### config.mk
export PLATFORM = ihp-sg13g2
export DESIGN_NAME = mem_port_arbiter
export DESIGN_NICKNAME = d
export VERILOG_FILES = /design/src/rtl/mem_port_arbiter.sv
export SDC_FILE = /design/constraint.sdc
export NUM_CORES = 1
export LEC_CHECK = 0
export BUFFER_PORTS_ARGS = -buffer_cell sg13g2_buf_2
export CAP_MARGIN = 40
export CELL_PAD_IN_SITES_DETAIL_PLACEMENT = 1
export CELL_PAD_IN_SITES_GLOBAL_PLACEMENT = 2
export CORE_MARGIN = 35
export CORE_UTILIZATION = 31
export CTS_BUF_LIST = sg13g2_buf_4
export CTS_CLUSTER_DIAMETER = 80
export DETAILED_ROUTE_END_ITERATION = 10
export HOLD_SLACK_MARGIN = 0.15
export PLACE_DENSITY_LB_ADDON = 0.1
export SLEW_MARGIN = 20
export SYNTH_ARGS = -nofsm -noshare
export SYNTH_HDL_FRONTEND = slang
export SYNTH_SLANG_ARGS = --single-unit
### constraint.sdc
create_clock -name clk -period 3.3 [get_ports clk]
set_clock_uncertainty 0.15 [all_clocks]
set_input_delay 0.66 -clock clk [delete_from_list [all_inputs] [get_ports clk]]
set_output_delay 0.66 -clock clk [all_outputs]
set_load 0.03 [all_outputs]
### src/rtl/mem_port_arbiter.sv
// Arbitrates fetch and load/store onto one fixed-latency memory port.
// Define ARB_RR_EN for round-robin; default is data-first with a starvation guard.
module mem_port_arbiter #(
    parameter int AW         = 16,
    parameter int DW         = 32,
    parameter int MEM_LAT    = 1,
    parameter int STARVE_MAX = 8
) (
    input  logic          clk,
    input  logic          rst,
    input  logic          i_req,
    input  logic [AW-1:0] i_addr,
    output logic          i_gnt,
    output logic          i_rvalid,
    output logic [DW-1:0] i_rdata,
    input  logic          d_req,
    input  logic          d_we,
    input  logic [AW-1:0] d_addr,
    input  logic [DW-1:0] d_wdata,
    input  logic [3:0]    d_wstrb,
    output logic          d_gnt,
    output logic          d_rvalid,
    output logic [DW-1:0] d_rdata,
    output logic          mem_en,
    output logic          mem_we,
    output logic [AW-1:0] mem_addr,
    output logic [DW-1:0] mem_wdata,
    output logic [3:0]    mem_wstrb,
    input  logic [DW-1:0] mem_rdata,
    output logic          busy
);

    typedef enum logic {
        S_IDLE,
        S_WAIT
    } state_t;

    localparam int LW = $clog2(MEM_LAT + 1);

    state_t        state_q, state_d;
    logic [LW-1:0] lat_q, lat_d;
    logic          own_d_q, own_d_d;
    logic          store_q, store_d;
    logic          i_rvalid_q, i_rvalid_d;
    logic          d_rvalid_q, d_rvalid_d;
    logic [DW-1:0] i_rdata_q, i_rdata_d;
    logic [DW-1:0] d_rdata_q, d_rdata_d;
    logic          gnt_i, gnt_d;

`ifdef ARB_RR_EN
    logic last_d_q, last_d_d;
`else
    localparam int SW = $clog2(STARVE_MAX + 1);
    logic [SW-1:0] starve_q, starve_d;
`endif

    // Grants are combinational and suppressed while reset is held.
    always_comb begin
        gnt_i = 1'b0;
        gnt_d = 1'b0;
        if (rst && state_q == S_IDLE) begin
            if (i_req && d_req) begin
`ifdef ARB_RR_EN
                gnt_i = last_d_q;
`else
                gnt_i = (starve_q == SW'(STARVE_MAX));
`endif
                gnt_d = !gnt_i;
            end else begin
                gnt_i = i_req;
                gnt_d = d_req;
            end
        end
    end

`ifdef ARB_RR_EN
    always_comb begin
        last_d_d = last_d_q;
        if (gnt_d) begin
            last_d_d = 1'b1;
        end else if (gnt_i) begin
            last_d_d = 1'b0;
        end
    end
`else
    always_comb begin
        starve_d = starve_q;
        if (!i_req || gnt_i) begin
            starve_d = '0;
        end else if (gnt_d) begin
            starve_d = starve_q + SW'(1);
        end
    end
`endif

    always_comb begin
        mem_en    = 1'b0;
        mem_we    = 1'b0;
        mem_addr  = '0;
        mem_wdata = '0;
        mem_wstrb = '0;
        unique case (1'b1)
            gnt_d: begin
                mem_en    = 1'b1;
                mem_we    = d_we;
                mem_addr  = d_addr;
                mem_wdata = d_wdata;
                mem_wstrb = d_wstrb;
            end
            gnt_i: begin
                mem_en   = 1'b1;
                mem_addr = i_addr;
            end
            default: mem_en = 1'b0;
        endcase
    end

    always_comb begin
        state_d    = state_q;
        lat_d      = lat_q;
        own_d_d    = own_d_q;
        store_d    = store_q;
        i_rvalid_d = 1'b0;
        d_rvalid_d = 1'b0;
        i_rdata_d  = i_rdata_q;
        d_rdata_d  = d_rdata_q;
        unique case (state_q)
            S_IDLE: begin
                if (gnt_i || gnt_d) begin
                    state_d = S_WAIT;
                    lat_d   = LW'(1);
                    own_d_d = gnt_d;
                    store_d = gnt_d && d_we;
                end
            end
            S_WAIT: begin
                if (lat_q == LW'(MEM_LAT)) begin
                    state_d = S_IDLE;
                    lat_d   = '0;
                    if (own_d_q) begin
                        d_rvalid_d = 1'b1;
                        if (!store_q) begin
                            d_rdata_d = mem_rdata;
                        end
                    end else begin
                        i_rvalid_d = 1'b1;
                        i_rdata_d  = mem_rdata;
                    end
                end else begin
                    lat_d = lat_q + LW'(1);
                end
            end
            default: state_d = S_IDLE;
        endcase
    end

    always_ff @(posedge clk or negedge rst) begin
        if (!rst) begin
            state_q    <= S_IDLE;
            lat_q      <= '0;
            own_d_q    <= 1'b0;
            store_q    <= 1'b0;
            i_rvalid_q <= 1'b0;
            d_rvalid_q <= 1'b0;
            i_rdata_q  <= '0;
            d_rdata_q  <= '0;
`ifdef ARB_RR_EN
            last_d_q   <= 1'b0;
`else
            starve_q   <= '0;
`endif
        end else begin
            state_q    <= state_d;
            lat_q      <= lat_d;
            own_d_q    <= own_d_d;
            store_q    <= store_d;
            i_rvalid_q <= i_rvalid_d;
            d_rvalid_q <= d_rvalid_d;
            i_rdata_q  <= i_rdata_d;
            d_rdata_q  <= d_rdata_d;
`ifdef ARB_RR_EN
            last_d_q   <= last_d_d;
`else
            starve_q   <= starve_d;
`endif
        end
    end

    assign i_gnt    = gnt_i;
    assign d_gnt    = gnt_d;
    assign i_rvalid = i_rvalid_q;
    assign d_rvalid = d_rvalid_q;
    assign i_rdata  = i_rdata_q;
    assign d_rdata  = d_rdata_q;
    assign busy     = (state_q == S_WAIT);

endmodule

==> results of run 1 <==
==> final timing paths <==
path	to	slack [ns]	cells after the start
setup / recovery	mem_wdata[15]	0.82	7
hold / removal	busy	0.16	1
setup reg to reg	d_rdata[7]	1.50	5
hold reg to reg	busy	0.16	1
max in group asynchronous	d_rdata[16]	1.25	6
min in group asynchronous	starve_q[0]	0.45	1
==> state kept, by name (all words and copies together) (netlist names) <==
name      flops
d_rdata      32
i_rdata      32
starve_q      4
busy          1
d_rvalid      1
i_rvalid      1
lat_q         1
own_d_q       1
store_q       1
==> logic make-up after synthesis <==
kind of cell	count (synthesis)
multiplexers	64
flip-flops	74
buffers and inverters	27
AO/OA/AOI/OAI	30
AND/OR/NAND/NOR	96
==> power by group through the flow <==
stage | Sequential (W) | Clock, W | Combinational, W
after floorplan | 0.00228 | 0 | 0.000484
after global placement | 0.00193 | 0 | 0.00138
after detailed placement | 0.00194 | 0 | 0.00139
after CTS | 0.00193 | 0.000412 | 0.00139
after global routing | 0.00196 | 0.000447 | 0.00145
final | 0.00192 | 0.000396 | 0.00135
==> layer usage <==
| layer | track usage | wire (um) | up-vias |
|---|---|---|---|
| Metal4 | 0 | 208 | 0 |
| Metal5 | 0 | 0 | - |
| Metal3 | 0.117 | 11100 | 22 |
| Metal1 | - | - | 1599 |
| Metal2 | 0.145 | 11100 | 1399 |
==> cells in the final DEF, fill, tap and decap left out <==
master	instances
a21o_1	2
a21oi_1	23
and2_1	38
and3_1	2
and4_1	1
buf_1	37
buf_2	228
buf_4	17
dfrbpq_1	74
inv_1	9
inv_2	2
mux2_1	64
nand2_1	5
nand2b_1	4
nand3_1	33
nand3b_1	1
nand4_1	2
nor2_1	1
nor2_2	1
nor2b_1	3
nor3_1	3
nor3_2	1
o21ai_1	5
or2_1	1
==> area by class of cell <==
class	count	area, um^2	share of cell area
Inverter	5	30.8	0.00359
Timing Repair Buffer	265	2340	0.272
Multi-Input combinational cell	190	2330	0.271
Clock buffer	17	247	0.0287
Sequential cell	74	3630	0.421
Clock inverter	6	32.7	0.00380
==> through the flow <==
step	worst slack [ns]	cell area, um^2
after floorplan	1.18	6300
after global placement	0.823	8320
after detailed placement	0.793	8320
after CTS	0.791	8600
after global routing	0.689	8600
final	0.821	8600
==> metrics.md, run 1 <==
| Metric | Value |
|---|---|
| Mapped Cells | `291` |
| Fillers | `1321` |
| ANT cells | `0` |
| Cells after DPL | `534` |
| Hold_ws | `0.163 ns` |
| Post-synthesis compound-gate area fraction | `0.0443` |
| Simple-Gate Fraction of Synth Area | `0.141` |
| Endpoints failing hold | `0` |
| DR WL/cell | `40.2 um` |
| Crit. End Element | `output pin` |
| Crit path time final | `2.48 ns` |
| Dpl hpwl | `19.5 mm` |
| Hold Path Class | `reg2reg` |
| Leading post-synthesis cells by cell area | `dfrbpq_1 (58%), mux2_1 (18%), and2_1 (5.5%), nand3_1 (4.8%), a21oi_1 (3.3%)` |
| Worst path arrival time | `1.67 ns` |
| Largest net degree at the start of global routing | `17` |
| Die Ht | `213 um` |
| Initial antenna violation count | `0` |
| Violated checks | `max-fanout violations` |
| Clk Latency, worst-skew pair | `0.28 ns` |
| Pwr Total | `0.00367 W` |
| Mapped Area | `6300 um^2` |
| Most common cell in the netlist | `dfrbpq_1` |
| Clk slew on worst S/H paths | `0.05 ns` |
| Max Cap Viol | `0` |
| Setup crit start | `rst` |
| Starting Density | `0.326` |
| CP Class | `in2out` |
| Clock share of power | `0.108` |
| Sequential share of power | `0.523` |
| Crit path max fanout | `8` |
| Crit path cell chain | `buf_2 > nand3b_1 > nor2b_1 > buf_1 > buf_1 > and2_1 > buf_2` |
| DR iter-0 viols | `114` |
| Logic pwr share | `0.369` |
| Final period util | `0.751` |
| Tightest Pin Transition | `0.455 ns` |
| H-tree Lvls | `4` |
| RSZ-0062 raised after global routing | `false` |
| Main combinational cell family by area after synthesis | `multiplexers` |
| Net Sw Frac | `0.308` |
| Reg-to-reg critical path startpoint | `busy` |
| Hold_buf cts | `0` |
| Crit-path slowest cell | `nand3b_1` |
| Area share of xor/xnor cells in the synthesized design | `0` |
| Max Slew Vio Count | `0` |
| Final wirelength | `22.4 mm` |
| Clock tree buffer depth | `2` |
| Synth unique cells | `25` |
| Fin Setup TNS | `0 ns` |
| Power Density | `427 nW/um^2` |
| Hold path startpoint | `lat_q` |
| Worst path buffer plus inverter count | `4` |
| Top_reg_cell synth | `dfrbpq_1` |
| Synth warn | `1` |
| CTS root buffer | `buf_4` |
| FF+latch count, synth | `74` |
| RePlAce Congestion | `0.625` |
| CP peak stage delay | `0.19 ns` |
| TAP cells | `0` |
| Final Non-Filler Cells | `557` |
| First-pass GRT wire length | `30.5 mm` |
| # setup viols final | `0` |
| Synth cell count leaders | `dfrbpq_1 (74), mux2_1 (64), and2_1 (38), nand3_1 (33), a21oi_1 (23)` |
| Switching power | `0.00113 W` |
| Number of I/O pins | `228` |
| Peak VDD IR | `2.85 mV` |
| Number of global-route vias before repair | `3394` |
| Fmax | `0.403 GHz` |
| Top-area cell type share of the netlist area | `0.575` |
| Number of cell rows | `36` |
| Post-synth net total | `396` |
| CTS tree | `done` |
| Final nets | `658` |
| Area delta synth->final | `36.5%` |
| Post-CTS Setup Inserts | `0` |
| Final cell utilization of the core | `0.445` |
| Layout cell share with drive strength beyond 1 | `0.447` |
| CTS sink count | `74` |
| Area leader, netlist | `dfrbpq_1` |
| Startpoint Class | `input port` |
| Run status | `finished with violations` |
| Worst slew margin | `0.818` |
| DR vias/cell | `5.42` |
| Max-fanout violation count | `1` |
| Gr ovfl total | `0` |
| Total GRT Usage | `0.0649` |
| Core area | `19300 um^2` |
| Top delay family on crit path | `buffers and inverters` |
| Area of the die | `45200 um^2` |
| Syn_area_per_cell | `21.7 um^2` |
| PortBufs | `227` |
| DR vias | `3020` |
| Post-cts sizing count | `0` |
| Remaining DRCs | `0` |
| TritonCTS buffer count | `17` |
| Pre-Repair DR Iteration Count | `4` |
| Data required, critical path | `2.49 ns` |
| Final ANT Viol Nets | `0` |
| Die width | `213 um` |
| Leak Pwr | `683 nW` |
| Mux contribution to synthesized area | `0.184` |
| Pint | `0.00254 W` |
| Seq/Total Area, Yosys | `0.575` |
(Power assumes the default switching activity.)
==> inputs of run 2 (changes only) <==
--- a/config.mk
+++ b/config.mk
@@ -10,7 +10,7 @@
 export CELL_PAD_IN_SITES_DETAIL_PLACEMENT = 1
 export CELL_PAD_IN_SITES_GLOBAL_PLACEMENT = 2
 export CORE_MARGIN = 35
-export CORE_UTILIZATION = 31
+export CORE_UTILIZATION = 26
 export CTS_BUF_LIST = sg13g2_buf_4
 export CTS_CLUSTER_DIAMETER = 80
 export DETAILED_ROUTE_END_ITERATION = 10
==> constraint.sdc (replaced) <==
create_clock -name clk -period 2.05 [get_ports clk]
set_clock_uncertainty 0.15 [all_clocks]
set_input_delay 0.41 -clock clk [delete_from_list [all_inputs] [get_ports clk]]
set_output_delay 0.41 -clock clk [all_outputs]
set_load 0.03 [all_outputs]
==> run 2 against run 1 <==
Compared with the run above: the flow still finishes with violations (max-fanout violations); combinational power grew 65%; via count grew 5.1%; first-iteration DRC count shrank 13%; sequential share of layout area shrank 2.6 points; largest power group unchanged; count of clock-buffer cells in the layout is the same; global-route usage shrank 0.66 points; clock power grew 62%; cell area grew 6.5%; register-to-register slack lost 0.92 ns; worst hold slack lost 0.0033 ns.
==> metrics.md, run 2 (same netlist as run 1, synthesis figures left out) <==
| Metric | Value |
|---|---|
| Run status | `finished with violations (unchanged)` |
| Violated checks | `max-fanout violations (unchanged)` |
| Number of cell rows | `40 (was 36)` |
| CP Class | `reg2out (was in2out)` |
| Clk slew on worst S/H paths | `0.04 ns (was 0.05 ns)` |
| Clock tree buffer depth | `2 (unchanged)` |
| Crit path cell chain | `or2_1 > o21ai_1 > buf_1 > nand3_1 > a21oi_1 > buf_2 (was buf_2 > nand3b_1 > nor2b_1 > buf_1 > buf_1 > and2_1 > buf_2)` |
| DR WL/cell | `39.0 um (was 40.2 um)` |
| Largest net degree at the start of global routing | `17 (unchanged)` |
| H-tree Lvls | `4 (unchanged)` |
| Post-CTS Setup Inserts | `0 (unchanged)` |
| Core area | `23500 um^2 (was 19300 um^2)` |
| Final wirelength | `23.2 mm (was 22.4 mm)` |
| Leak Pwr | `909 nW (was 683 nW)` |
| Tightest Pin Transition | `0.345 ns (was 0.455 ns)` |
| Crit-path slowest cell | `dfrbpq_1 (was nand3b_1)` |
| Die Ht | `226 um (was 213 um)` |
| Setup crit start | `starve_q[1] (was rst)` |
| Switching power | `0.00183 W (was 0.00113 W)` |
| CTS tree | `done (unchanged)` |
| Crit. End Element | `output pin (unchanged)` |
| CTS sink count | `74 (unchanged)` |
| Gr ovfl total | `0 (unchanged)` |
| Total GRT Usage | `0.0582 (was 0.0649)` |
| Pre-CTS setup slack | `0.131 ns (was 0.793 ns)` |
| Final ANT Viol Nets | `0 (unchanged)` |
| Setup ws final | `0.150 ns (was 0.821 ns)` |
| Final nets | `695 (was 658)` |
| Clock share of power | `0.107 (was 0.108)` |
| Endpoints failing hold | `0 (unchanged)` |
| Max-fanout violation count | `1 (unchanged)` |
| Number of I/O pins | `228 (unchanged)` |
| CP peak stage delay | `0.24 ns (was 0.19 ns)` |
| Clk Latency, worst-skew pair | `0.29 ns (was 0.28 ns)` |
| Hold Path Class | `reg2reg (unchanged)` |
| Pint | `0.00413 W (was 0.00254 W)` |
| Area of the die | `50900 um^2 (was 45200 um^2)` |
| Max Cap Viol | `0 (unchanged)` |
| Layout cell share with drive strength beyond 1 | `0.424 (was 0.447)` |
| Commonest non-fill, non-tap cell in the layout | `buf_2 (unchanged)` |
| Data required, critical path | `1.49 ns (was 2.49 ns)` |
| Area delta synth->final | `45.3% (was 36.5%)` |
| DR vias/cell | `5.35 (was 5.42)` |
| Startpoint Class | `register (was input port)` |
| # setup viols final | `0 (unchanged)` |
| Net Sw Frac | `0.307 (was 0.308)` |
| Commonest non-fill, non-tap cells in the layout | `buf_2 (231), dfrbpq_1 (74), mux2_1 (64), buf_1 (40), and2_1 (38) (was buf_2 (228), dfrbpq_1 (74), mux2_1 (64), and2_1 (38), buf_1 (37))` |
| Worst slew margin | `0.863 (was 0.818)` |
| Crit path time final | `1.90 ns` |
| CTS root buffer | `buf_4 (unchanged)` |
| DR iter-0 viols | `99 (was 114)` |
| Dpl hpwl | `19.9 mm (was 19.5 mm)` |
| Power Density | `651 nW/um^2 (was 427 nW/um^2)` |
| Final period util | `0.927` |
| Peak VDD IR | `2.32 mV (was 2.85 mV)` |
| PortBufs | `227 (unchanged)` |
| Logic pwr share | `0.374 (was 0.369)` |
| TAP cells | `0 (unchanged)` |
| Reg area | `3630 um^2 (unchanged)` |
| RePlAce Congestion | `0.629 (was 0.625)` |
| DR vias | `3175 (was 3020)` |
| Crit path max fanout | `8 (unchanged)` |
| Max Slew Vio Count | `0 (unchanged)` |
| RSZ-0062 raised after global routing | `false (unchanged)` |
| Hold path startpoint | `lat_q (unchanged)` |
| Sequential share of power | `0.518 (was 0.523)` |
| ANT cells | `0 (unchanged)` |
| Reg-to-reg critical path startpoint | `busy (unchanged)` |
| Remaining DRCs | `0 (unchanged)` |
| Multi-input gate area | `2330 um^2 (unchanged)` |
| Pre-Repair DR Iteration Count | `4 (unchanged)` |
| First-pass GRT wire length | `31.2 mm (was 30.5 mm)` |
| Fmax | `0.526 GHz` |
| Number of global-route vias before repair | `3505 (was 3394)` |
| Die width | `226 um (was 213 um)` |
| Fillers | `1660 (was 1321)` |
| Worst path arrival time | `1.34 ns (was 1.67 ns)` |
| TritonCTS buffer count | `17 (unchanged)` |
| Initial antenna violation count | `0 (unchanged)` |
| Starting Density | `0.268 (was 0.326)` |
| Fin Setup TNS | `0 ns (unchanged)` |
run 2: changes by cell type in the layout (fill, tap and decap cells not counted), sizes merged:
cell / change
dlygate4sd3: +31
buf: +6
run 2: path summary, 6_finish.rpt:
check                          endpoint  depth (start not counted)  slack, ns
hold reg to reg                   lat_q                          1       0.16
setup reg to reg            d_rdata[15]                          4       0.58
setup / recovery           mem_addr[15]                          6       0.15
min in group asynchronous          busy                          2       0.31
max in group asynchronous   d_rdata[24]                          4       0.87
hold / removal                    lat_q                          1       0.16
run 2: cell type report:
class | instances | area share
clock inverters | 6 | 0.00357
inverters | 5 | 0.00337
repair buffers | 302 | 0.316
multi-input cells | 190 | 0.254
flip-flops and latches | 74 | 0.396
clock buffers | 17 | 0.0269
run 2: critical path, delay by kind of cell (launching register included):
family | cells | cell delay, ns
simple gates | 2 | 0.26
buf+inv | 2 | 0.36
compound gates | 2 | 0.22
flops | 1 | 0.24
run 2: power by group through the flow:
stage | Combinational [W] | Sequential, W | Clock, W
2_1_floorplan | 0.000779 | 0.00367 | 0
3_3_place_gp | 0.00223 | 0.00312 | 0
3_5_place_dp | 0.00223 | 0.00313 | 0
4_1_cts | 0.00224 | 0.00311 | 0.000668
5_1_grt | 0.00239 | 0.00315 | 0.000719
6_report | 0.00223 | 0.00309 | 0.000641
run 2: through the flow:
stage                     area [um^2]   util  cells  hold WS (ns)  power (W)
after global placement           8360  0.356    540         0.151    0.00534
after CTS                        8640  0.368    563         0.153    0.00601
after global routing             9160  0.389    594         0.151    0.00626
after floorplan                  6300      -    291         0.124    0.00445
after detailed placement         8360  0.356    540         0.152    0.00535
final                            9160  0.389    594         0.159    0.00596
run 2: routing by layer:
metal,up-vias,share of wire,wire length (um),track usage
Metal5,-,0,0,0
Metal4,0,0.0028,66,0
Metal3,23,0.51,11800,0.107
Metal2,1479,0.49,11300,0.127
Metal1,1673,-,-,-
run 2: what timing repair did:
item / in CTS / in global routing
endpoints found under the hold margin: 0 / 54
endpoints found under the setup margin: 0 / 21
gates resized for setup: 0 / 4
hold buffers: 0 / 31
==> inputs of run 3 (changes only) <==
==> constraint.sdc (replaced) <==
create_clock -name clk -period 1.6 [get_ports clk]
set_clock_uncertainty 0.15 [all_clocks]
set_input_delay 0.32 -clock clk [delete_from_list [all_inputs] [get_ports clk]]
set_output_delay 0.32 -clock clk [all_outputs]
set_load 0.03 [all_outputs]
==> run 3 against run 2 <==
Compared with the run above: the flow finishes with violations (max-fanout violations, negative setup slack); cell area up 11%; largest cell class is now non-clock buffers; routed wire length up 5.2%; die area unchanged; largest power group unchanged; sequential power up 28%; global-route usage up 0.33 points; critical endpoint is now mem_wdata[25]; non-clock buffer count up 32; sequential share of layout area down 3.7 points; register-to-register slack worse by 0.48 ns; combinational power up 35%; cell count up 5.4%; flip-flop and latch count unchanged; worst hold slack better by 0.0048 ns.
==> metrics.md, run 3 (same netlist as run 1, synthesis figures left out) <==
| Metric | Value |
|---|---|
| Total stage count of the critical path | `8 (was 6)` |
| Reg-to-reg critical path startpoint | `starve_q[1] (was busy)` |
| Max Cap Viol | `0 (unchanged)` |
| Clock share of power | `0.105 (was 0.107)` |
| Largest net degree at the start of global routing | `17 (unchanged)` |
| Die Ht | `226 um (unchanged)` |
| Clock tree buffer depth | `2 (unchanged)` |
| Crit. End Element | `output pin (unchanged)` |
| Clk Latency, worst-skew pair | `0.29 ns (about the same)` |
| Final period util | `1.12` |
| Data required, critical path | `1.13 ns (was 1.49 ns)` |
| Leak Pwr | `873 nW (was 909 nW)` |
| Fin Setup TNS | `-8.03 ns (was 0 ns)` |
| Top delay family on crit path | `simple AND/OR/NAND/NOR gates (was buffers and inverters)` |
| Metal3 wire len | `12.1 mm (was 11.8 mm)` |
| Core area | `23500 um^2 (unchanged)` |
| Crit path max fanout | `7 (was 8)` |
| Power Density | `771 nW/um^2 (was 651 nW/um^2)` |
| DR WL/cell | `38.9 um (was 39.0 um)` |
| Crit path time final | `1.80 ns` |
| Pint | `0.00543 W (was 0.00413 W)` |
| Violated checks | `max-fanout violations, negative setup slack (was max-fanout violations)` |
| Commonest non-fill, non-tap cell in the layout | `buf_2 (unchanged)` |
| Worst path buffer plus inverter count | `4 (was 2)` |
| CTS root buffer | `buf_4 (unchanged)` |
| PortBufs | `227 (unchanged)` |
| WL Metal4 | `97 um (was 66 um)` |
| Commonest non-fill, non-tap cells in the layout | `buf_2 (185), dfrbpq_1 (69), mux2_1 (64), buf_4 (55), buf_1 (52) (was buf_2 (231), dfrbpq_1 (74), mux2_1 (64), buf_1 (40), and2_1 (38))` |
| First-pass GRT wire length | `33.2 mm (was 31.2 mm)` |
| FF-to-FF setup slack | `0.10 ns (was 0.58 ns)` |
| DRT Metal2 WL | `12.2 mm (was 11.3 mm)` |
| Fillers | `1608 (was 1660)` |
| FF-to-FF path depth | `15 (was 4)` |
| Crit-path slowest cell | `dfrbpq_2 (was dfrbpq_1)` |
| Startpoint Class | `register (unchanged)` |
| Logic pwr share | `0.386 (was 0.374)` |
| Final cell utilization of the core | `0.431 (was 0.389)` |
| CP Class | `reg2out (unchanged)` |
| Switching power | `0.00238 W (was 0.00183 W)` |
| DR iter-0 viols | `119 (was 99)` |
| CTS sink count | `74 (unchanged)` |
| Hold Path Class | `reg2reg (unchanged)` |
| RSZ-0062 raised after global routing | `true (was false)` |
| Final ANT Viol Nets | `0 (unchanged)` |
| Max-fanout violation count | `1 (unchanged)` |
| Gr ovfl total | `0 (unchanged)` |
| Remaining DRCs | `0 (unchanged)` |
| Setup crit end | `mem_wdata[25] (was mem_addr[15])` |
| DR vias/cell | `5.29 (was 5.35)` |
| Area delta synth->final | `60.7% (was 45.3%)` |
| TAP cells | `0 (unchanged)` |
| Setup ws final | `-0.198 ns (was 0.150 ns)` |
| Starting Density | `0.268 (unchanged)` |
| Net Sw Frac | `0.305 (was 0.307)` |
| RePlAce Congestion | `0.623 (was 0.629)` |
| CP peak stage delay | `0.20 ns (was 0.24 ns)` |
| # setup viols final | `55 (was 0)` |
| Initial antenna violation count | `0 (unchanged)` |
| Number of I/O pins | `228 (unchanged)` |
| Worst slew margin | `0.879 (was 0.863)` |
| Total GRT Usage | `0.0616 (was 0.0582)` |
| Fmax | `0.556 GHz` |
| Setup crit start | `starve_q[2] (was starve_q[1])` |
| TritonCTS buffer count | `17 (unchanged)` |
| Number of global-route vias before repair | `3806 (was 3505)` |
| Layout cell share with drive strength beyond 1 | `0.454 (was 0.424)` |
| CTS tree | `done (unchanged)` |
| Die width | `226 um (unchanged)` |
| Worst path arrival time | `1.33 ns (was 1.34 ns)` |
| ANT cells | `0 (unchanged)` |
| Final nets | `727 (was 695)` |
| Area of the die | `50900 um^2 (unchanged)` |
| Endpoints failing hold | `0 (unchanged)` |
| Max Slew Vio Count | `0 (unchanged)` |
| Pwr Total | `0.00781 W (was 0.00596 W)` |
| Clk slew on worst S/H paths | `0.05 ns (was 0.04 ns)` |
| Dpl hpwl | `20.1 mm (was 19.9 mm)` |
| Peak VDD IR | `5.44 mV (was 2.32 mV)` |
| H-tree Lvls | `4 (unchanged)` |
| Number of cell rows | `40 (unchanged)` |
| Run status | `finished with violations (unchanged)` |
| Worst R2R End | `starve_q[0] (was d_rdata[15])` |
| Pre-Repair DR Iteration Count | `4 (unchanged)` |
| Sequential share of power | `0.508 (was 0.518)` |
| Final wirelength | `24.4 mm (was 23.2 mm)` |
| Tightest Pin Transition | `0.303 ns (was 0.345 ns)` |
| DR vias | `3311 (was 3175)` |
| Crit path cell chain | `nor2_2 > buf_1 > nand4_1 > nor2b_2 > buf_8 > buf_16 > and2_1 > buf_4 (was or2_1 > o21ai_1 > buf_1 > nand3_1 > a21oi_1 > buf_2)` |
-- run 3: cell types whose count changed in the layout (fill, tap and decap cells not counted), sizes merged --
cell | previous run | this run
buf | 288 | 318
dlygate4sd3 | 31 | 33
-- run 3: power groups by stage --
stage	clock, W	combinational, W	sequential, W
after CTS	0.000853	0.00305	0.00399
final	0.000824	0.00302	0.00397
after global routing	0.000916	0.00322	0.00406
after floorplan	0	0.000998	0.00470
after detailed placement	0	0.00287	0.00401
after global placement	0	0.00287	0.00400
-- run 3: repair_timing --
item / 4_1_cts / 5_1_grt
resized for setup: 77 / 32
setup buffers: 20 / 7
setup endpoints to repair: 55 / 57
pin swaps: 9 / 36
hold buffers: 33 / 0
hold endpoints to repair: 65 / 0
-- run 3: worst min path at each step --
| stage | depth (start not counted) | to | slack [ns] | start |
|---|---|---|---|---|
| after floorplan | 1 | busy | 0.12 | lat_q |
| after global placement | 1 | lat_q | 0.14 | lat_q |
| after detailed placement | 1 | busy | 0.16 | lat_q |
| after CTS | 1 | lat_q | 0.17 | lat_q |
| after global routing | 1 | i_rdata[9] | 0.18 | i_rdata[9] |
| final | 1 | lat_q | 0.16 | lat_q |
-- run 3: final cells by class --
class | count | area, um^2 | share of cell area
Clock buffer | 17 | 247 | 0.0244
Clock inverter | 6 | 32.7 | 0.00322
Inverter | 5 | 30.8 | 0.00305
Multi-Input combinational cell | 190 | 2360 | 0.233
Sequential cell | 74 | 3630 | 0.359
Timing Repair Buffer | 334 | 3820 | 0.378
-- run 3: through the flow --
stage | std cells | cell area (um^2) | hold WS [ns] | worst slack, ns
detailed placement | 550 | 8470 | 0.155 | -0.0530
global route | 626 | 10100 | 0.180 | -0.281
floorplan | 291 | 6300 | 0.124 | 0.160
CTS | 626 | 9920 | 0.169 | -0.147
global placement | 550 | 8470 | 0.145 | -0.0456
finish | 626 | 10100 | 0.164 | -0.198
-- run 3: routing by layer --
metal / GRT usage / share of wire
Metal2: 0.138 / 0.50
Metal5: 0 / 0
Metal4: 0 / 0.0040
Metal3: 0.111 / 0.50
-- run 3: worst register-to-register path: stages, from the launching register on --
cell and delay (ns):
dfrbpq_2 0.21, nor2_2 0.05, buf_1 0.06, buf_1 0.06, buf_1 0.06, buf_1 0.06
buf_1 0.07, buf_1 0.06, buf_1 0.07, buf_1 0.06, buf_1 0.06, buf_1 0.07
buf_2 0.08, a21oi_1 0.09, nand2_1 0.07, a21oi_1 0.08
